**src/rtl/aes_round_ctrl.sv**
```systemverilog
// AES-128 encryption sequencer: owns the cipher state and walks it through the
// SubBytes/ShiftRows/MixColumns/AddRoundKey units using their En/Ry handshakes.
module aes_round_ctrl #(
    parameter int unsigned TO_CYC = 255
) (
    input  logic         Clk,
    input  logic         Rst,
    input  logic         Start,
    input  logic [127:0] Pt_In,
    input  logic [127:0] Rk_In,
    output logic [3:0]   Round,
    output logic [127:0] St_Out,
    output logic [127:0] Rk_ARK,
    output logic         En_SBT,
    output logic         En_SRW,
    output logic         En_MXC,
    output logic         En_ARK,
    input  logic         Ry_SBT,
    input  logic         Ry_SRW,
    input  logic         Ry_MXC,
    input  logic         Ry_ARK,
    input  logic [127:0] Out_SBT,
    input  logic [127:0] Out_SRW,
    input  logic [127:0] Out_MXC,
    input  logic [127:0] Out_ARK,
    output logic [127:0] Ct_Out,
    output logic         Busy,
    output logic         Done,
    output logic         Err
);

    localparam int unsigned DW         = 128;
    localparam int unsigned RW         = 4;
    localparam int unsigned CW         = 8;
    localparam int unsigned NU         = 4;
    localparam int unsigned LAST_ROUND = 10;

    typedef enum logic [2:0] {ST_IDLE, ST_ISSUE, ST_RELEASE, ST_FIN, ST_ERR} state_t;
    typedef enum logic [2:0] {STEP_ARK0, STEP_SBT, STEP_SRW, STEP_MXC, STEP_ARK} step_t;

    state_t          state_q, state_d;
    step_t           step_q, step_d, step_nxt_c;
    logic            fin_nxt_c;
    logic            ry_sel_c;
    logic            to_hit_c;
    logic [DW-1:0]   res_sel_c;
    logic [RW-1:0]   round_d;
    logic [DW-1:0]   st_d, rk_d, ct_d;
    logic [NU-1:0]   en_q, en_d;
    logic            busy_d, done_d, err_d;
    logic [CW-1:0]   wcnt_q, wcnt_d;

    // Unit enable bit for a step: {ARK, MXC, SRW, SBT}
    function automatic logic [NU-1:0] en_of(input step_t s);
        case (s)
            STEP_SBT: return 4'b0001;
            STEP_SRW: return 4'b0010;
            STEP_MXC: return 4'b0100;
            default:  return 4'b1000;
        endcase
    endfunction

    function automatic logic is_ark(input step_t s);
        return (s == STEP_ARK0) || (s == STEP_ARK);
    endfunction

    assign En_SBT   = en_q[0];
    assign En_SRW   = en_q[1];
    assign En_MXC   = en_q[2];
    assign En_ARK   = en_q[3];
    assign to_hit_c = (wcnt_q == CW'(TO_CYC - 1));

    // Handshake and result of the unit owned by the current step only
    always_comb begin
        ry_sel_c  = Ry_ARK;
        res_sel_c = Out_ARK;
        case (step_q)
            STEP_SBT: begin ry_sel_c = Ry_SBT; res_sel_c = Out_SBT; end
            STEP_SRW: begin ry_sel_c = Ry_SRW; res_sel_c = Out_SRW; end
            STEP_MXC: begin ry_sel_c = Ry_MXC; res_sel_c = Out_MXC; end
            default:  ;
        endcase
    end

    // Step order; the final round skips MixColumns
    always_comb begin
        step_nxt_c = STEP_SBT;
        fin_nxt_c  = 1'b0;
        case (step_q)
            STEP_SBT: step_nxt_c = STEP_SRW;
            STEP_SRW: step_nxt_c = (Round < RW'(LAST_ROUND)) ? STEP_MXC : STEP_ARK;
            STEP_MXC: step_nxt_c = STEP_ARK;
            STEP_ARK: begin
                if (Round < RW'(LAST_ROUND)) step_nxt_c = STEP_SBT;
                else                         fin_nxt_c  = 1'b1;
            end
            default:  step_nxt_c = STEP_SBT;
        endcase
    end

    always_comb begin
        state_d = state_q;
        step_d  = step_q;
        round_d = Round;
        st_d    = St_Out;
        rk_d    = Rk_ARK;
        ct_d    = Ct_Out;
        en_d    = en_q;
        busy_d  = Busy;
        done_d  = 1'b0;
        err_d   = Err;
        wcnt_d  = wcnt_q;
        case (state_q)
            ST_IDLE, ST_ERR: begin
                if (Start) begin
                    state_d = ST_ISSUE;
                    step_d  = STEP_ARK0;
                    round_d = '0;
                    st_d    = Pt_In;
                    rk_d    = Rk_In;
                    en_d    = en_of(STEP_ARK0);
                    busy_d  = 1'b1;
                    err_d   = 1'b0;
                    wcnt_d  = '0;
                end
            end
            ST_ISSUE: begin
                // Round only settles to 0 on the Start edge, so keep tracking the key while issued
                if (is_ark(step_q)) rk_d = Rk_In;
                if (ry_sel_c) begin
                    st_d    = res_sel_c;
                    en_d    = '0;
                    state_d = ST_RELEASE;
                    wcnt_d  = '0;
                end else if (to_hit_c) begin
                    state_d = ST_ERR;
                    en_d    = '0;
                    busy_d  = 1'b0;
                    err_d   = 1'b1;
                end else begin
                    wcnt_d = wcnt_q + CW'(1);
                end
            end
            ST_RELEASE: begin
                if (!ry_sel_c) begin
                    wcnt_d = '0;
                    if (fin_nxt_c) begin
                        state_d = ST_FIN;
                    end else begin
                        state_d = ST_ISSUE;
                        step_d  = step_nxt_c;
                        en_d    = en_of(step_nxt_c);
                        if (step_nxt_c == STEP_SBT) round_d = Round + RW'(1);
                        if (is_ark(step_nxt_c))     rk_d    = Rk_In;
                    end
                end else if (to_hit_c) begin
                    state_d = ST_ERR;
                    en_d    = '0;
                    busy_d  = 1'b0;
                    err_d   = 1'b1;
                end else begin
                    wcnt_d = wcnt_q + CW'(1);
                end
            end
            ST_FIN: begin
                ct_d    = St_Out;
                done_d  = 1'b1;
                busy_d  = 1'b0;
                state_d = ST_IDLE;
            end
            default: state_d = ST_IDLE;
        endcase
    end

    always_ff @(posedge Clk or negedge Rst) begin
        if (!Rst) begin
            state_q <= ST_IDLE;
            step_q  <= STEP_ARK0;
            Round   <= '0;
            St_Out  <= '0;
            Rk_ARK  <= '0;
            Ct_Out  <= '0;
            en_q    <= '0;
            Busy    <= 1'b0;
            Done    <= 1'b0;
            Err     <= 1'b0;
            wcnt_q  <= '0;
        end else begin
            state_q <= state_d;
            step_q  <= step_d;
            Round   <= round_d;
            St_Out  <= st_d;
            Rk_ARK  <= rk_d;
            Ct_Out  <= ct_d;
            en_q    <= en_d;
            Busy    <= busy_d;
            Done    <= done_d;
            Err     <= err_d;
            wcnt_q  <= wcnt_d;
        end
    end

endmodule

```
**config.mk**
```make
export PLATFORM = asap7
export DESIGN_NAME = aes_round_ctrl
export DESIGN_NICKNAME = d
export VERILOG_FILES = /design/src/rtl/aes_round_ctrl.sv
export SDC_FILE = /design/constraint.sdc
export NUM_CORES = 1
export LEC_CHECK = 0
export BUFFER_PORTS_ARGS = -buffer_cell BUFx3_ASAP7_75t_R
export CELL_PAD_IN_SITES_DETAIL_PLACEMENT = 0
export CELL_PAD_IN_SITES_GLOBAL_PLACEMENT = 2
export CORE_AREA = 0.5 0.5 40 40.2
export CORNER = TC
export DETAILED_ROUTE_END_ITERATION = 10
export DIE_AREA = 0 0 40.5 40.7
export PLACE_DENSITY_LB_ADDON = 0.1
export SETUP_SLACK_MARGIN = 40.0
export SYNTH_ARGS = -nofsm -noshare
export SYNTH_HDL_FRONTEND = slang
export SYNTH_SLANG_ARGS = --single-unit
```
**constraint.sdc**
```tcl
# times in ps, capacitances in fF
create_clock -name Clk -period 710 [get_ports Clk]
set_input_delay 177.5 -clock Clk [delete_from_list [all_inputs] [get_ports Clk]]
set_output_delay 177.5 -clock Clk [all_outputs]
set_load 0.5 [all_outputs]
```
**asap7_excerpts/config.mk**
```make
# From asap7/config.mk (excerpt)
# A value set with ?= is a default, which the design's own settings replace.
export DONT_USE_CELLS          = *x1p*_ASAP7* *xp*_ASAP7*
export DONT_USE_CELLS          += SDF* ICG*
export IO_PLACER_H             ?= M4
export IO_PLACER_V             ?= M5
export PLACE_DENSITY ?= 0.60
export MIN_ROUTING_LAYER       ?= M2
export MIN_CLK_ROUTING_LAYER   ?= M4
export MAX_ROUTING_LAYER       ?= M7
```
**asap7_excerpts/tech.lef**
```lef
# From asap7/lef/asap7_tech_1x_201209.lef (excerpt)
LAYER M2
  TYPE ROUTING ;
  DIRECTION HORIZONTAL ;
  WIDTH 0.018 ;
  PITCH 0.045 0.036 ;
END M2
LAYER M3
  TYPE ROUTING ;
  DIRECTION VERTICAL ;
  PITCH 0.036 ;
  WIDTH 0.018 ;
END M3
LAYER M4
  TYPE ROUTING ;
  DIRECTION HORIZONTAL ;
  PITCH 0.048 ;
  WIDTH 0.024 ;
END M4
LAYER M5
  TYPE ROUTING ;
  DIRECTION VERTICAL ;
  PITCH 0.048 ;
  WIDTH 0.024 ;
END M5
LAYER M6
  TYPE ROUTING ;
  DIRECTION HORIZONTAL ;
  PITCH 0.064 ;
  WIDTH 0.032 ;
END M6
LAYER M7
  TYPE ROUTING ;
  DIRECTION VERTICAL ;
  PITCH 0.064 ;
  WIDTH 0.032 ;
  TYPE ROUTING ;
  DIRECTION VERTICAL ;
END M7
# From asap7/lef/asap7sc7p5t_28_R_1x_220121a.lef (excerpt)
SITE asap7sc7p5t
  CLASS CORE ;
  SIZE 0.054 BY 0.270 ;
END asap7sc7p5t
```
**asap7_excerpts/setRC.tcl**
```tcl
# From asap7/setRC.tcl (excerpt)
# kohm/um and fF/um, for estimates until the routed wires are extracted.
set_layer_rc -layer M2 -resistance 4.62311E-02 -capacitance 1.84542E-01
set_layer_rc -layer M3 -resistance 3.63251E-02 -capacitance 1.53955E-01
set_layer_rc -layer M4 -resistance 2.03083E-02 -capacitance 1.89434E-01
set_layer_rc -layer M5 -resistance 1.93005E-02 -capacitance 1.71593E-01
set_layer_rc -layer M6 -resistance 1.18619E-02 -capacitance 1.76146E-01
set_layer_rc -layer M7 -resistance 1.25311E-02 -capacitance 1.47030E-01
set_wire_rc -signal -resistance 3.23151E-02 -capacitance 1.73323E-01
set_wire_rc -clock -resistance 5.13971E-02 -capacitance 1.44549E-01
```
**asap7_excerpts/cells.lib**
```liberty
/* Parts of the Liberty data used for synthesis and timing (excerpt, values as in the source). It
   holds, for a selection of cell families, the type with the most instances after synthesis of the
   first run. It also covers part of the worst setup path after layout of the first run. Delay
   tables are given for some arcs of that path, cut to the rows and columns near its slews and
   loads. Where several tables fit an arc's edges, the slowest sets its delay; tables that set no
   delay on this path are left out. All files have the units and conditions of the first. Everything
   else is left out. */
/* asap7/lib/NLDM/asap7sc7p5t_AO_RVT_TT_nldm_211120.lib.gz */
library (asap7sc7p5t_AO_RVT_TT_nldm_211120) {
  delay_model : table_lookup;
  capacitive_load_unit (1,ff);
  leakage_power_unit : "1pW";
  time_unit : "1ps";
  voltage_unit : "1V";
  nom_temperature : 25;
  nom_voltage : 0.7;
  operating_conditions (PVT_0P7V_25C) {
    process : 1;
    temperature : 25;
    voltage : 0.7;
  }
  lu_table_template (delay_template_7x7_x1) {
    variable_1 : input_net_transition;
    variable_2 : total_output_net_capacitance;
  }
  cell (AO21x2_ASAP7_75t_R) {
    area : 0.10206;
    pin (Y) {
      direction : output;
      function : "(A1 * A2) + (B)";
      timing () {
        related_pin : "B";
        timing_sense : positive_unate;
        timing_type : combinational;
        when : "(!A1 * A2)";
        cell_rise (delay_template_7x7_x1) {
          index_1 ("20, 40, 80");
          index_2 ("1.44, 2.88, 5.76");
          values ( \
            "20.6927, 23.9607, 29.9539", \
            "25.7721, 29.0122, 35.1681", \
            "32.6044, 36.0854, 42.1554" \
          );
        }
      }
    }
    pin (A1) {
      direction : input;
      capacitance : 0.556339;
    }
    pin (A2) {
      direction : input;
      capacitance : 0.5718;
    }
    pin (B) {
      direction : input;
      capacitance : 0.572446;
    }
  }
  cell (AOI21x1_ASAP7_75t_R) {
    area : 0.11664;
    leakage_power () {
      value : 126.959;
    }
    pin (Y) {
      direction : output;
      function : "(!A1 * !B) + (!A2 * !B)";
    }
    pin (A1) {
      direction : input;
      capacitance : 1.11252;
    }
    pin (A2) {
      direction : input;
      capacitance : 0.963289;
    }
    pin (B) {
      direction : input;
      capacitance : 1.13437;
    }
  }
}
/* asap7/lib/NLDM/asap7sc7p5t_INVBUF_RVT_TT_nldm_220122.lib.gz */
library (asap7sc7p5t_INVBUF_RVT_TT_nldm_211120) {
  lu_table_template (delay_template_7x7_x1) {
    variable_1 : input_net_transition;
    variable_2 : total_output_net_capacitance;
  }
  cell (BUFx10_ASAP7_75t_R) {
    area : 0.20412;
    pin (Y) {
      direction : output;
      function : "A";
      timing () {
        related_pin : "A";
        timing_sense : positive_unate;
        timing_type : combinational;
        cell_fall (delay_template_7x7_x1) {
          index_1 ("20, 40");
          index_2 ("92.16, 184.32");
          values ( \
            "59.3371, 90.3602", \
            "66.3514, 97.2964" \
          );
        }
      }
    }
    pin (A) {
      direction : input;
      capacitance : 1.20694;
    }
  }
  cell (BUFx3_ASAP7_75t_R) {
    area : 0.08748;
    pin (Y) {
      direction : output;
      function : "A";
      timing () {
        related_pin : "A";
        timing_sense : positive_unate;
        timing_type : combinational;
        cell_fall (delay_template_7x7_x1) {
          index_1 ("160, 320");
          index_2 ("23.04, 46.08");
          values ( \
            "75.8811, 100.929", \
            "93.6845, 118.575" \
          );
        }
      }
    }
    pin (A) {
      direction : input;
      capacitance : 0.62959;
    }
  }
  cell (INVx1_ASAP7_75t_R) {
    area : 0.04374;
    leakage_power () {
      value : 51.1588;
    }
    pin (Y) {
      direction : output;
      function : "!A";
    }
    pin (A) {
      direction : input;
      capacitance : 0.619928;
    }
  }
}
/* asap7/lib/NLDM/asap7sc7p5t_OA_RVT_TT_nldm_211120.lib.gz */
library (asap7sc7p5t_OA_RVT_TT_nldm_211120) {
  lu_table_template (delay_template_7x7_x1) {
    variable_1 : input_net_transition;
    variable_2 : total_output_net_capacitance;
  }
  cell (OA21x2_ASAP7_75t_R) {
    area : 0.10206;
    pin (Y) {
      direction : output;
      function : "(A1 * B) + (A2 * B)";
      timing () {
        related_pin : "A1";
        timing_sense : positive_unate;
        timing_type : combinational;
        cell_fall (delay_template_7x7_x1) {
          index_1 ("40, 80, 160");
          index_2 ("2.88, 5.76");
          values ( \
            "35.7356, 41.5246", \
            "42.8197, 48.804", \
            "53.105, 59.41" \
          );
        }
      }
    }
    pin (A1) {
      direction : input;
      capacitance : 0.554684;
    }
    pin (A2) {
      direction : input;
      capacitance : 0.584891;
    }
    pin (B) {
      direction : input;
      capacitance : 0.572654;
    }
  }
}
/* asap7/lib/NLDM/asap7sc7p5t_SEQ_RVT_TT_nldm_220123.lib */
library (asap7sc7p5t_SEQ_RVT_TT_nldm_220123) {
  lu_table_template (delay_template_7x7) {
    variable_1 : input_net_transition;
    variable_2 : total_output_net_capacitance;
  }
  cell (DFFASRHQNx1_ASAP7_75t_R) {
    area : 0.37908;
    leakage_power () {
      value : 288.555;
    }
    pin (QN) {
      direction : output;
      function : "IQN";
      timing () {
        related_pin : "CLK";
        timing_sense : non_unate;
        timing_type : rising_edge;
        cell_fall (delay_template_7x7) {
          index_1 ("10, 20");
          index_2 ("5.76, 11.52, 23.04");
          values ( \
            "82.3745, 103.994, 142.767", \
            "85.7377, 107.359, 146.133" \
          );
        }
      }
    }
    pin (CLK) {
      direction : input;
      capacitance : 0.462899;
    }
    pin (D) {
      direction : input;
      capacitance : 0.561679;
    }
    pin (RESETN) {
      direction : input;
      capacitance : 0.73979;
    }
    pin (SETN) {
      direction : input;
      capacitance : 1.07945;
    }
    ff (IQN,IQNN) {
      clear : "!SETN";
      clocked_on : "CLK";
      next_state : "!D";
      preset : "!RESETN";
    }
  }
}
/* asap7/lib/NLDM/asap7sc7p5t_SIMPLE_RVT_TT_nldm_211120.lib.gz */
library (asap7sc7p5t_SIMPLE_RVT_TT_nldm_211120) {
  lu_table_template (delay_template_7x7_x1) {
    variable_1 : input_net_transition;
    variable_2 : total_output_net_capacitance;
  }
  cell (NAND2x2_ASAP7_75t_R) {
    area : 0.1458;
    pin (Y) {
      direction : output;
      function : "(!A) + (!B)";
      timing () {
        related_pin : "A";
        timing_sense : negative_unate;
        timing_type : combinational;
        cell_rise (delay_template_7x7_x1) {
          index_1 ("40, 80, 160");
          index_2 ("2.88, 5.76");
          values ( \
            "25.2834, 32.0861", \
            "34.6813, 43.8463", \
            "47.9293, 60.3941" \
          );
        }
      }
      timing () {
        related_pin : "B";
        timing_sense : negative_unate;
        timing_type : combinational;
        cell_fall (delay_template_7x7_x1) {
          index_1 ("40, 80");
          index_2 ("11.52, 23.04");
          values ( \
            "32.9277, 49.4609", \
            "43.3229, 62.8955" \
          );
        }
      }
    }
    pin (A) {
      direction : input;
      capacitance : 1.92205;
    }
    pin (B) {
      direction : input;
      capacitance : 2.03952;
    }
  }
}
```
==> Word-level counts from Yosys, hierarchy flattened <==
Index checks and enable logic that the tools add are counted.
W data, S select, Z words.
{ "totals": {"regBits": 409, "input_bits": 775, "elab_cells": 108} }
{ "classes": {"addsub": 2, "magnitude_cmp": 1, "eq_ne": 23, "muxes": 53, "reduce_logical": 18} }
{ "ops": {"columns": ["cell", "count"], "rows": [
  ["$mux W128", 7],
  ["$pmux W128 S3", 2],
  ["$pmux W128 S2", 1],
  ["$mux W4", 9],
  ["$mux W8", 4],
  ["$mux W3", 8],
  ["$pmux W4 S3", 2],
  ["$pmux W8 S3", 1],
  ["$eq A3 B2 Y1 const B", 6],
  ["$ne A2 B2 Y1 const B", 9],
  ["$pmux W3 S3", 2],
  ["$reduce_and A4 Y1", 3],
  ["$mux W1", 11],
  ["$eq A3 B1 Y1 const B", 3],
  ["$eq A3 B3 Y1 const B", 3],
  ["$logic_not A3 Y1", 3],
  ["$add A8 B1 Y8 const B", 1],
  ["$eq A8 B8 Y1 const B", 1],
  ["$pmux W4 S2", 1],
  ["$pmux W1 S3", 2],
  ["$pmux W3 S2", 1],
  ["$reduce_and A3 Y1", 2],
  ["$reduce_and A6 Y1", 1],
  ["$reduce_and A5 Y1", 1],
  ["11 further kinds", 13]
]} }

==> Depth between registers and ports, before layout <==
Gate-level depths: netlist of the first run.
{ "depth": {"depth_word": 9, "ltp_mapped": 11, "depth_no_buf": 6} }

==> Worst setup path after synthesis of the first run <==
Ideal clock, no wire load.
{ "synth_timing": {"kind": "input to register", "from": "input port Ry_SRW", "to": "register St_Out[100]", "arrival_ps": 390.9, "required_ps": 684.2, "path_slack_ps": 293.3, "path_stages": 8, "cell_sequence": "INVx1 > AND4x1 > AOI221x1 > AO21x1 > BUFx3 > BUFx6f > OA211x2 > AOI21x1"} }
{ "synth_via": {"elab_chain_cells": 3} }
{ "synth_lines": {"columns": ["element", "line_no", "rtl"], "rows": [
  ["from (decl)", "19", "input logic Ry_SRW,"],
  ["$pmux W1 S3", "77", "case (step_q)"],
  ["$ne A2 B2 Y1 (no source line)", null, null],
  ["$reduce_and A3 Y1 (no source line)", null, null],
  ["to (signal assigned)", "192", "St_Out <= st_d;"],
  ["to (decl)", "12", "output logic [127:0] St_Out,"]
]} }
Every way passes these cells.
A chain may end at the register's enable or synchronous reset.

==> Worst setup path in the final report of the first run <==
{ "layout_timing": {"from": "register step_q[0]", "to": "register Rk_ARK[18]"} }
{ "layout_via": {"elab_chain_cells": 6, "elab_cells_between_ends": 17, "cone_classes": "eq/ne: 9; mux: 3; reduce/logical: 5"} }
{ "layout_lines": {"columns": ["element", "line_no", "rtl"], "rows": [
  ["from (decl)", "42", "step_t step_q, step_d, step_nxt_c;"],
  ["from (signal assigned)", "190", "step_q <= step_d;"],
  ["$eq A3 B1 Y1 or $eq A3 B2 Y1 (tied branches)", "77, 89", null],
  ["$pmux W3 S3", "89", "case (step_q)"],
  ["$eq A3 B3 Y1 or $logic_not A3 Y1 (tied branches)", "64", "return (s == STEP_ARK0) || (s == STEP_ARK);"],
  ["$logic_or A1 B1 Y1", "64", null],
  ["$ne A2 B2 Y1 (no source line)", null, null],
  ["$reduce_and A6 Y1 (no source line) *", null, null],
  ["to (signal assigned)", "193", "Rk_ARK <= rk_d;"],
  ["to (decl)", "13", "output logic [127:0] Rk_ARK,"]
]} }
Mark *: on every way between the ends. The rest lies on a longest branch, timed or not.

==> The excerpt's cells in the synthesized netlist of the first run <==
{ "synth_cells_by_type": {"columns": ["cell", "count", "total_area_um2"], "rows": [
  ["INVx1", 659, 28.825],
  ["DFFASRHQNx1", 409, 155.044],
  ["AOI21x1", 262, 30.560],
  ["OA21x2", 138, 14.084],
  ["AO21x2", 100, 10.206],
  ["BUFx3", 21, 1.837],
  ["NAND2x2", 2, 0.292],
  ["types not in the excerpt (31)", 1093, 116.917],
  ["total", 2684, 357.764]
]} }

==> Worst setup path after layout of the first run, arc by arc <==
With extracted wires. A load is pins plus wire; the timer also models wire resistance, so a delay can differ from the table's value at that load.
{ "layout_launch": {"kind": "register to register", "launch_clock_arrival_ps": 106.2} }
{ "layout_arcs": {"columns": ["cell", "arc", "edges", "input_wire_delay_ps", "input_transition_ps", "fanout", "output_load_fF", "cell_delay_ps"], "rows": [
  ["DFFASRHQNx1", "CLK to QN", "rise to fall", 0.0, 18.3, 10, 13.97, 113.8],
  ["NAND2x2", "A to Y", "fall to rise", 2.6, 114.4, 3, 4.06, 44.7],
  ["NAND2x2", "B to Y", "rise to fall", 0.2, 47.5, 28, 21.44, 41.7],
  ["AO221x1", "B1 to Y", "fall to fall", 3.4, 86.4, 8, 6.81, 69.0],
  ["OA21x2", "A1 to Y", "fall to fall", 1.1, 55.7, 2, 3.62, 39.5],
  ["BUFx10", "A to Y", "fall to fall", 1.3, 22.0, 110, 146.95, 40.7],
  ["BUFx3", "A to Y", "fall to fall", 48.9, 197.1, 19, 25.20, 77.9],
  ["AOI21x1", "A1 to Y", "fall to rise", 9.6, 75.9, 1, 0.62, 19.4],
  ["AO21x2", "B to Y", "rise to rise", 0.0, 38.8, 1, 0.80, 24.0]
]} }
{ "layout_path_end": {"arrival_ps": 644.1, "required_ps": 792.3, "path_slack_ps": 148.1} }

==> results.yml, run 1 <==
run_status:
  outcome: "finished clean"
cts:
  clk_pin_slew_worst_paths_ps: 18
  clkLatencyLatePin_ps: 107
  cts_tree: "done"
  postCtsHoldBufs: 0
  cts-root-buf: "BUFx8"
  clk_path_buf_depth: 3
  cts_setup_buffers: 0
  cts_sinks: 409
  ctsResizeCount: 0
  htreeDepth: 1
  cts_buffers: 28
synth:
  yosysTopAreaCell: "DFFASRHQNx1"
  seq_area_frac_synth: 0.433
  synth_top_area_frac: 0.433
  synth_area_leaders: "DFFASRHQNx1 43%, AOI21x1 8.5%, INVx1 8.1%"
  yosysWarnings: 1
  postSynthAreaPerCell_sq_um: 0.133
  yosys-top-cells-count: "659 x INVx1, 409 x DFFASRHQNx1, 262 x AOI21x1"
  synthCells: 2684
  yosysUniqueCellTypes: 38
  async_flop_share: 1.00
  synth_area_sq_um: 358
  ys.flop_type: "DFFASRHQNx1"
  yosysMostFrequentCell: "INVx1"
  ys_seq_elements: 409
sta:
  rsz0062_at_grt: "no"
  drv_slew: 0
  finalCriticalPeriod_ps: 562
  fmax_mhz: 1780
  finClkSkew_ps: 12.6
  fin_crit_sh: 0.791
  setup_slack_ps: 148
  setup_tns_ps: 0
  whs_ps: 58.2
  hold_viol: 0
  setup_violations: 0
  worstMarginPinSlew_ps: 320
  relSlewSlack: 0.00142
finish:
  regArea_sq_um: 155
  area_delta_synth_final_pct: 36.2
  multi_input_area_sq_um: 153
  diodes: 0
  stdcell_count: 4510
  nFillCells: 8059
  drive_above_1_share: 0.434
  finalNetCount: 4898
place:
  dpl.cell_count: 4456
  hpwl_mm: 12.4
  gp_congestion: 0.590
  port_buffers: 1169
  pre_cts_slack_ps: 129
power_and_ir_drop:
  powerDensity_mw_per_mm2: 9960
  peakVddDrop_v: 0.00589
  report.power.total_mw: 4.85
  p_leak_nw: 368
setup_path:
  crit_arrival_ps: 644
  crit_type: "flip-flop to flip-flop"
  cp-end-kind: "flip-flop"
  crit_path_start_kind: "flip-flop"
  cp_max_fo: 110
  crit_required_ps: 792
grt:
  grt_pass1_wl_mm: 21.5
  track_usage: 0.112
  grt_pass1_vias: 28600
  grt-ovfl-total: 0
  grt_max_degree: 111
route:
  route.detailed.drc: 0
  routedWlPerCell_um: 3.50
  drtAntennaViolNets: 0
  routed_wl_mm: 15.8
  firstDrtPassIters: 4
  vias: 31000
  vias_per_cell: 6.86
  initialDrtViolationCount: 813
floorplanning:
  core_area_sq_mm: 0.00155
  fp.dieH_um: 40.7
  initial_core_util: 0.230
  rows: 146
  die_x_um: 40.5
  die_area_sq_mm: 0.00165
  num_io_pins: 1170
hold_path:
  min_path_type: "flip-flop to flip-flop"
run:
  maxCapViolations: 0
report_power, final:
part	internal (mW)	total (mW)	leakage, nW	switching (mW)
clock network	0.323	0.608	17.9	0.284
logic	1.36	2.77	276	1.41
registers	1.20	1.47	74.3	0.272
state kept, by name (all words and copies together), names as in the netlist:
register	count
Busy	1
Ct_Out	128
Done	1
Err	1
Rk_ARK	128
Round	4
St_Out	128
en_q	4
state_q	3
step_q	3
wcnt_q	8
layer usage:
| layer | wire, um | track usage |
|---|---|---|
| M3 | 6150 | 0.182 |
| M7 | 0 | 0 |
| M5 | 1510 | 0.0617 |
| M4 | 2090 | 0.0705 |
| M6 | 1 | 0 |
| M2 | 6040 | 0.245 |
final cells by class:
class | instances | share of cell area
flip-flops and latches | 409 | 0.318
clock buffers | 39 | 0.0218
multi-input cells | 1393 | 0.314
well taps | 366 | 0.0219
repair buffers | 1222 | 0.225
tie cells | 409 | 0.0367
clock inverters | 12 | 0.00272
inverters | 660 | 0.0593
path summary, 6_finish.rpt:
check / cells after the start / startpoint / slack, ps / endpoint
max: 8 / step_q[0]$_DFFE_PN0P_ / 148 / Rk_ARK[18]$_DFFE_PN0P_
min: 1 / Err$_DFFE_PN0P_ / 58 / Err$_DFFE_PN0P_
max reg2reg: 8 / step_q[0]$_DFFE_PN0P_ / 148 / Rk_ARK[18]$_DFFE_PN0P_
min reg2reg: 1 / Err$_DFFE_PN0P_ / 58 / Err$_DFFE_PN0P_
max in group asynchronous: 2 / Rst / 429 / Ct_Out[34]$_DFFE_PN0P_
min in group asynchronous: 1 / Rst / 76 / Rk_ARK[100]$_DFFE_PN0P_
stage by stage:
stage	instance area, sq um	utilization
5_1_grt	487	0.314
6_report	487	0.314
4_1_cts	486	0.313
3_3_place_gp	474	0.305
2_1_floorplan	376	-
3_5_place_dp	474	0.305
layout by cell type (no fill, tap or decap), drive strengths merged:
cell       count
NAND3          1
OR3           12
AND3          12
AND4           2
OAI22        129
AOI211         1
OA211        132
DFFASRHQN    409
AO221        129
AO22           1
CKINVDC        1
OR5            1
AND2         138
NOR2           5
XOR2           2
NAND2        139
INV          671
AO21         266
AO32           5
BUF         1261
OR2            6
OAI21          7
OR4            2
OA22           2
AOI21        262
TIEHI        409
OA21         138
AOI221         1
worst max-delay path, stage by stage, from the launching register on:
cell	delay, ps
DFFASRHQNx1	114
NAND2x2	45
NAND2x2	42
AO221x1	69
OA21x2	39
BUFx10	41
BUFx3	78
AOI21x1	19
AO21x2	24
cells by family (layout without fill, tap and decap cells):
family,after synthesis,after routing,share of synthesized area
AOI/OAI and AO/OA,1073,1073,0.348
xor gates and xnor gates,2,2,0.000897
buffers and inverters,881,1933,0.139
DFF,409,409,0.433
other,1,409,0.000122
and+or+nand+nor,318,318,0.0789
(Power assumes the default switching activity.)
==> inputs of run 2 (changes only) <==
--- a/config.mk
+++ b/config.mk
@@ -8,10 +8,10 @@
 export BUFFER_PORTS_ARGS = -buffer_cell BUFx3_ASAP7_75t_R
 export CELL_PAD_IN_SITES_DETAIL_PLACEMENT = 0
 export CELL_PAD_IN_SITES_GLOBAL_PLACEMENT = 2
-export CORE_AREA = 0.5 0.5 40 40.2
+export CORE_AREA = 0.5 0.5 39.5 39.7
 export CORNER = TC
 export DETAILED_ROUTE_END_ITERATION = 10
-export DIE_AREA = 0 0 40.5 40.7
+export DIE_AREA = 0 0 40 40.2
 export PLACE_DENSITY_LB_ADDON = 0.1
 export SETUP_SLACK_MARGIN = 40.0
 export SYNTH_ARGS = -nofsm -noshare
==> constraint.sdc (replaced) <==
# times in ps, capacitances in fF
create_clock -name Clk -period 580 [get_ports Clk]
set_input_delay 145 -clock Clk [delete_from_list [all_inputs] [get_ports Clk]]
set_output_delay 145 -clock Clk [all_outputs]
set_load 0.5 [all_outputs]
==> results.yml, run 2 (synthesis gave the netlist of run 1 again) <==
setup_path:
  crit_type: "flip-flop to flip-flop"
  crit_required_ps: 661
  critPathTopFamily: "buffers and inverters"
  cp-end-kind: "flip-flop"
  worstReg2RegEnd: "Rk_ARK[49]$_DFFE_PN0P_"
  path_common_cell: "OA21x2"
  rr_startpoint: "state_q[0]$_DFFE_PN0P_"
  crit_path_start_kind: "flip-flop"
  slowest_delay_ps: 94
  crit_arrival_ps: 555
  path_cells: "INVx1 -> OR3x1 -> OA21x2 -> OA21x2 -> BUFx6f -> BUFx24 -> AOI21x1 -> AO21x2"
  reg2reg_slack_ps: 106
  cp_max_fo: 42
  crit_start: "state_q[0]$_DFFE_PN0P_"
  reg2reg_depth: 8
  crit_slowest_cell: "DFFASRHQNx1"
  crit_buf_inv: 3
sta:
  relSlewSlack: 0.0485
  rsz0062_at_grt: "no"
  finalCriticalPeriod_ps: 474
  finClkSkew_ps: 11.5
  worstMarginPinSlew_ps: 304
  hold_viol: 0
  setup_violations: 0
  fin_crit_sh: 0.818
  setup_slack_ps: 106
  fmax_mhz: 2110
  drv_slew: 0
  setup_tns_ps: 0
place:
  gp_congestion: 0.603
  pre_cts_slack_ps: 88.9
  dpl.cell_count: 4454
  hpwl_mm: 12.2
  port_buffers: 1169
route:
  routed_wl_mm: 15.6
  initialDrtViolationCount: 693
  m3_length_mm: 6.22
  drtAntennaViolNets: 0
  firstDrtPassIters: 5
  routedWlPerCell_um: 3.46
  route.detailed.drc: 0
  wl_m2_mm: 5.94
  vias_per_cell: 6.94
  vias: 31300
  dr_wl_m4_mm: 2.02
power_and_ir_drop:
  peakVddDrop_v: 0.00759
  powerDensity_mw_per_mm2: 12100
  p_leak_nw: 370
  report.power.total_mw: 5.92
run_status:
  outcome: "finished clean"
cts:
  clkLatencyLatePin_ps: 103
  cts_tree: "done"
  cts_buffers: 27
  cts_setup_buffers: 0
  cts_sinks: 409
  ctsResizeCount: 0
  clk_pin_slew_worst_paths_ps: 17
  cts-root-buf: "BUFx8"
  postCtsHoldBufs: 0
  clk_path_buf_depth: 3
  htreeDepth: 1
grt:
  grt-ovfl-total: 0
  grt_pass1_wl_mm: 21.0
  grt_max_degree: 134
  grt_pass1_vias: 28600
  track_usage: 0.112
floorplanning:
  rows: 145
  initial_core_util: 0.235
  core_area_sq_mm: 0.00152
  num_io_pins: 1170
  die_area_sq_mm: 0.00161
  fp.dieH_um: 40.2
  die_x_um: 40
finish:
  final_common_cell: "BUFx3"
  reg_top3: "Ct_Out (128), Rk_ARK (128), St_Out (128)"
  nFillCells: 7953
  finalNetCount: 4902
  drive_above_1_share: 0.434
  multi_input_area_sq_um: 153
  diodes: 0
  stdcell_count: 4510
  final_cell_mix: "1194 x BUFx3, 659 x INVx1, 409 x DFFASRHQNx1, 409 x TIEHIx1, 262 x AOI21x1"
  area_delta_synth_final_pct: 36.5
  regArea_sq_um: 155
run:
  maxCapViolations: 0
hold_path:
  min_path_type: "input pin to asynchronous set/reset pin"
==> run 2: changes by cell type in the layout (fill, tap and decap cells not counted) <==
cell          previous run  this run
INVx4                    4         1
BUFx24                   3         7
INVx6                    1         0
INVx3                    4         9
BUFx16f                 26        24
BUFx6f                  20        19
CKINVDCx5p33             0         1
BUFx2                    1         3
CKINVDCx10               1         0
BUFx8                    8         9
INVx5                    3         1
==> run 2: area by class of cell <==
class                           instances  share of cell area
Clock inverter                         11             0.00221
Timing Repair Buffer                 1227               0.229
Sequential cell                       409               0.318
Clock buffer                           38              0.0203
Multi-Input combinational cell       1393               0.314
Tie cell                              409              0.0366
Tap cell                              363              0.0217
Inverter                              660              0.0592
==> run 2: worst max path at each step <==
stage                                          to  slack [ps]  cells after the start
after floorplan           St_Out[100]$_DFFE_PN0P_         196                      8
after global placement    St_Out[101]$_DFFE_PN0P_          93                      8
after detailed placement  St_Out[101]$_DFFE_PN0P_          89                      8
after CTS                  St_Out[72]$_DFFE_PN0P_         114                      7
after global routing       Rk_ARK[55]$_DFFE_PN0P_          81                      8
final                      Rk_ARK[49]$_DFFE_PN0P_         106                      8
==> run 2: routing by layer <==
metal / global-route usage / up-vias / part of all wire
M6: 0 / 0 / 0
M4: 0.0707 / 721 / 0.13
M3: 0.188 / 2128 / 0.40
M7: 0 / - / 0
M5: 0.0579 / 6 / 0.090
M1: - / 11300 / -
M2: 0.244 / 17100 / 0.38
==> run 2: report_power, final <==
group	internal [mW]	switching [mW]
Combinational	1.69	1.73
Clock	0.363	0.329
Sequential	1.47	0.333
==> run 2: stage by stage <==
stage	util	area, sq um	hold slack (ps)
final	0.320	488	37.9
after global routing	0.320	488	26.4
after CTS	0.318	485	31.3
after detailed placement	0.311	474	59.2
after global placement	0.311	474	59.2
after floorplan	-	376	56.4
==> run 2: worst reg2reg max path, stage by stage (launching register included) <==
cell	delay [ps]
DFFASRHQNx1	94
INVx1	37
OR3x1	67
OA21x2	42
OA21x2	28
BUFx6f	40
BUFx24	75
AOI21x1	46
AO21x2	24
==> inputs of run 3 (changes only) <==
--- a/config.mk
+++ b/config.mk
@@ -5,13 +5,14 @@
 export SDC_FILE = /design/constraint.sdc
 export NUM_CORES = 1
 export LEC_CHECK = 0
+export ABC_AREA = 1
 export BUFFER_PORTS_ARGS = -buffer_cell BUFx3_ASAP7_75t_R
 export CELL_PAD_IN_SITES_DETAIL_PLACEMENT = 0
 export CELL_PAD_IN_SITES_GLOBAL_PLACEMENT = 2
-export CORE_AREA = 0.5 0.5 39.5 39.7
+export CORE_AREA = 0.5 0.5 39.1 39.3
 export CORNER = TC
 export DETAILED_ROUTE_END_ITERATION = 10
-export DIE_AREA = 0 0 40 40.2
+export DIE_AREA = 0 0 39.6 39.8
 export PLACE_DENSITY_LB_ADDON = 0.1
 export SETUP_SLACK_MARGIN = 40.0
 export SYNTH_ARGS = -nofsm -noshare
==> constraint.sdc (replaced) <==
# times in ps, capacitances in fF
create_clock -name Clk -period 399 [get_ports Clk]
set_input_delay 99.75 -clock Clk [delete_from_list [all_inputs] [get_ports Clk]]
set_output_delay 99.75 -clock Clk [all_outputs]
set_load 0.5 [all_outputs]
==> results.yml, run 3 <==
place:
  hpwl_mm: 12.6
  dpl_cell_area_sq_um: 495
  port_buffers: 1169
  pre_cts_slack_ps: 16.0
  gp_congestion: 0.638
hold_path:
  whs_path_depth: 3
  min_path_type: "input pin to flip-flop"
synth:
  synth_top_area_frac: 0.422
  postSynthAreaPerCell_sq_um: 0.135
  yosysWarnings: 1
  yosysUniqueCellTypes: 28
  yosysTopAreaCell: "DFFASRHQNx1"
  async_flop_share: 1.00
  seq_area_frac_synth: 0.422
  ys.flop_type: "DFFASRHQNx1"
  synth_area_sq_um: 367
  ys_seq_elements: 409
  synth_area_leaders: "DFFASRHQNx1 42%, OAI21x1 13%, OA21x2 7.3%"
  yosysMostFrequentCell: "INVx1"
  synthCells: 2717
  yosys-top-cells-count: "549 x INVx1, 409 x DFFASRHQNx1, 405 x OAI21x1"
power_and_ir_drop:
  pwr-share-seq: 0.245
  p_switching_mw: 4.01
  p_clk_frac: 0.106
  internal_power_mw: 5.52
  swShare: 0.420
  peakVddDrop_v: 0.00504
  pwr-share-comb: 0.649
  p_leak_nw: 422
  report.power.total_mw: 9.53
  powerDensity_mw_per_mm2: 17700
finish:
  finalNetCount: 5195
  diodes: 0
  post-route-cell-area_sq_um: 538
  area_delta_synth_final_pct: 46.3
  reg_top3: "Ct_Out (128), Rk_ARK (128), St_Out (128)"
  drive_above_1_share: 0.422
  final_common_cell: "BUFx3"
  final_cell_mix: "1251 x BUFx3, 546 x INVx1, 409 x DFFASRHQNx1, 409 x TIEHIx1, 405 x OAI21x1"
cts:
  cts_sinks: 409
  clk_path_buf_depth: 3
  clk_pin_slew_worst_paths_ps: 18
  clkLatencyLatePin_ps: 109
  cts_tree: "done"
  htreeDepth: 1
  cts_buffers: 27
  cts-root-buf: "BUFx8"
floorplanning:
  rows: 143
  die_x_um: 39.6
  fp.dieH_um: 39.8
  initial_core_util: 0.247
  die_area_sq_mm: 0.00158
  num_io_pins: 1170
  core_area_sq_mm: 0.00149
grt:
  track_usage: 0.115
  grt_pass1_vias: 28700
  grt-ovfl-total: 0
  grt_pass1_wl_mm: 21.0
  grt_max_degree: 83
setup_path:
  cp-end-kind: "flip-flop"
  crit_required_ps: 476
  reg2reg_slack_ps: 11
  crit_type: "flip-flop to flip-flop"
  reg2reg_depth: 9
  crit_arrival_ps: 465
  crit_path_start_kind: "flip-flop"
  cp_max_fo: 52
sta:
  finClkSkew_ps: 17.7
  setup_slack_ps: 11.3
  finalCriticalPeriod_ps: 388
  fin_crit_sh: 0.972
  relSlewSlack: 0.397
  whs_ps: 9.17
  worstMarginPinSlew_ps: 193
  setup_violations: 0
  hold_viol: 0
  fmax_mhz: 2580
  rsz0062_at_grt: "yes"
  setup_tns_ps: 0
  drv_slew: 0
route:
  vias_per_cell: 6.83
  route.detailed.drc: 0
  firstDrtPassIters: 4
  vias: 32800
  initialDrtViolationCount: 517
  routedWlPerCell_um: 3.35
  routed_wl_mm: 16.1
  drtAntennaViolNets: 0
run:
  maxCapViolations: 0
run_status:
  outcome: "finished clean"
-- run 3: logic make-up (layout without fill, tap and decap cells) --
logic type,count (synthesis),after routing,synth area share
other cells,1,409,0.000119
simple gates,471,471,0.114
flops,409,409,0.422
compound gates,1075,1075,0.351
buf+inv,754,2069,0.110
xor+xnor,7,7,0.00306
-- run 3: layer usage --
| layer | vias to the layer above | track usage | wire length, um |
|---|---|---|---|
| M4 | 707 | 0.0665 | 1940 |
| M6 | 0 | 0 | 0 |
| M5 | 2 | 0.0442 | 1070 |
| M3 | 2157 | 0.210 | 7010 |
| M7 | - | 0 | 0 |
| M1 | 11800 | - | - |
| M2 | 18100 | 0.247 | 6070 |
-- run 3: worst max-delay path: stages, from the launching register on --
cell	delay, ps
DFFASRHQNx1	70
BUFx3	30
AND2x4	22
NOR2x2	16
BUFx3	23
BUFx12f	28
BUFx8	64
OAI21x1	14
OA21x2	30
AOI21x1	13
-- run 3: final timing paths --
kind | start | endpoint
worst max-delay path | step_q[0]$_DFFE_PN0P_ | St_Out[93]$_DFFE_PN0P_
worst min-delay path | Rk_In[107] | Rk_ARK[107]$_DFFE_PN0P_
worst max register to register | step_q[0]$_DFFE_PN0P_ | St_Out[93]$_DFFE_PN0P_
worst min register to register | Busy$_DFFE_PN0P_ | Busy$_DFFE_PN0P_
max in group asynchronous | Rst | Ct_Out[64]$_DFFE_PN0P_
min in group asynchronous | Rst | Rk_ARK[82]$_DFFE_PN0P_
-- run 3: timing repair --
action / 4_1_cts / 5_1_grt
hold endpoints to repair: 89 / 10
setup endpoints to repair: 243 / 251
setup buffers: 5 / 59
cloned: 0 / 37
pin swaps: 1 / 42
hold buffers: 76 / 10
gates resized for setup: 20 / 248
-- run 3: power by group through the flow --
stage | Combinational [mW] | Sequential (mW) | Clock, mW
3_5_place_dp | 5.34 | 2.36 | 0
2_1_floorplan | 3.49 | 2.34 | 0
4_1_cts | 5.39 | 2.34 | 1.04
3_3_place_gp | 5.33 | 2.36 | 0
6_report | 6.18 | 2.33 | 1.01
5_1_grt | 6.52 | 2.36 | 1.07
-- run 3: layout make-up --
type | count | area, sq um
fill | 7731 | 951
multi-input combinational | 1553 | 176
sequential | 409 | 155
timing repair buffer | 1469 | 143
inverter | 551 | 24.2
tie | 409 | 17.9
tap | 358 | 10.4
clock buffer | 39 | 9.89
clock inverter | 10 | 0.962
-- run 3: through the flow --
| stage | utilization | instances |
|---|---|---|
| 2_1_floorplan | - | 3125 |
| 3_3_place_gp | 0.333 | 4561 |
| 3_5_place_dp | 0.333 | 4561 |
| 4_1_cts | 0.344 | 4691 |
| 5_1_grt | 0.361 | 4798 |
| 6_report | 0.361 | 4798 |
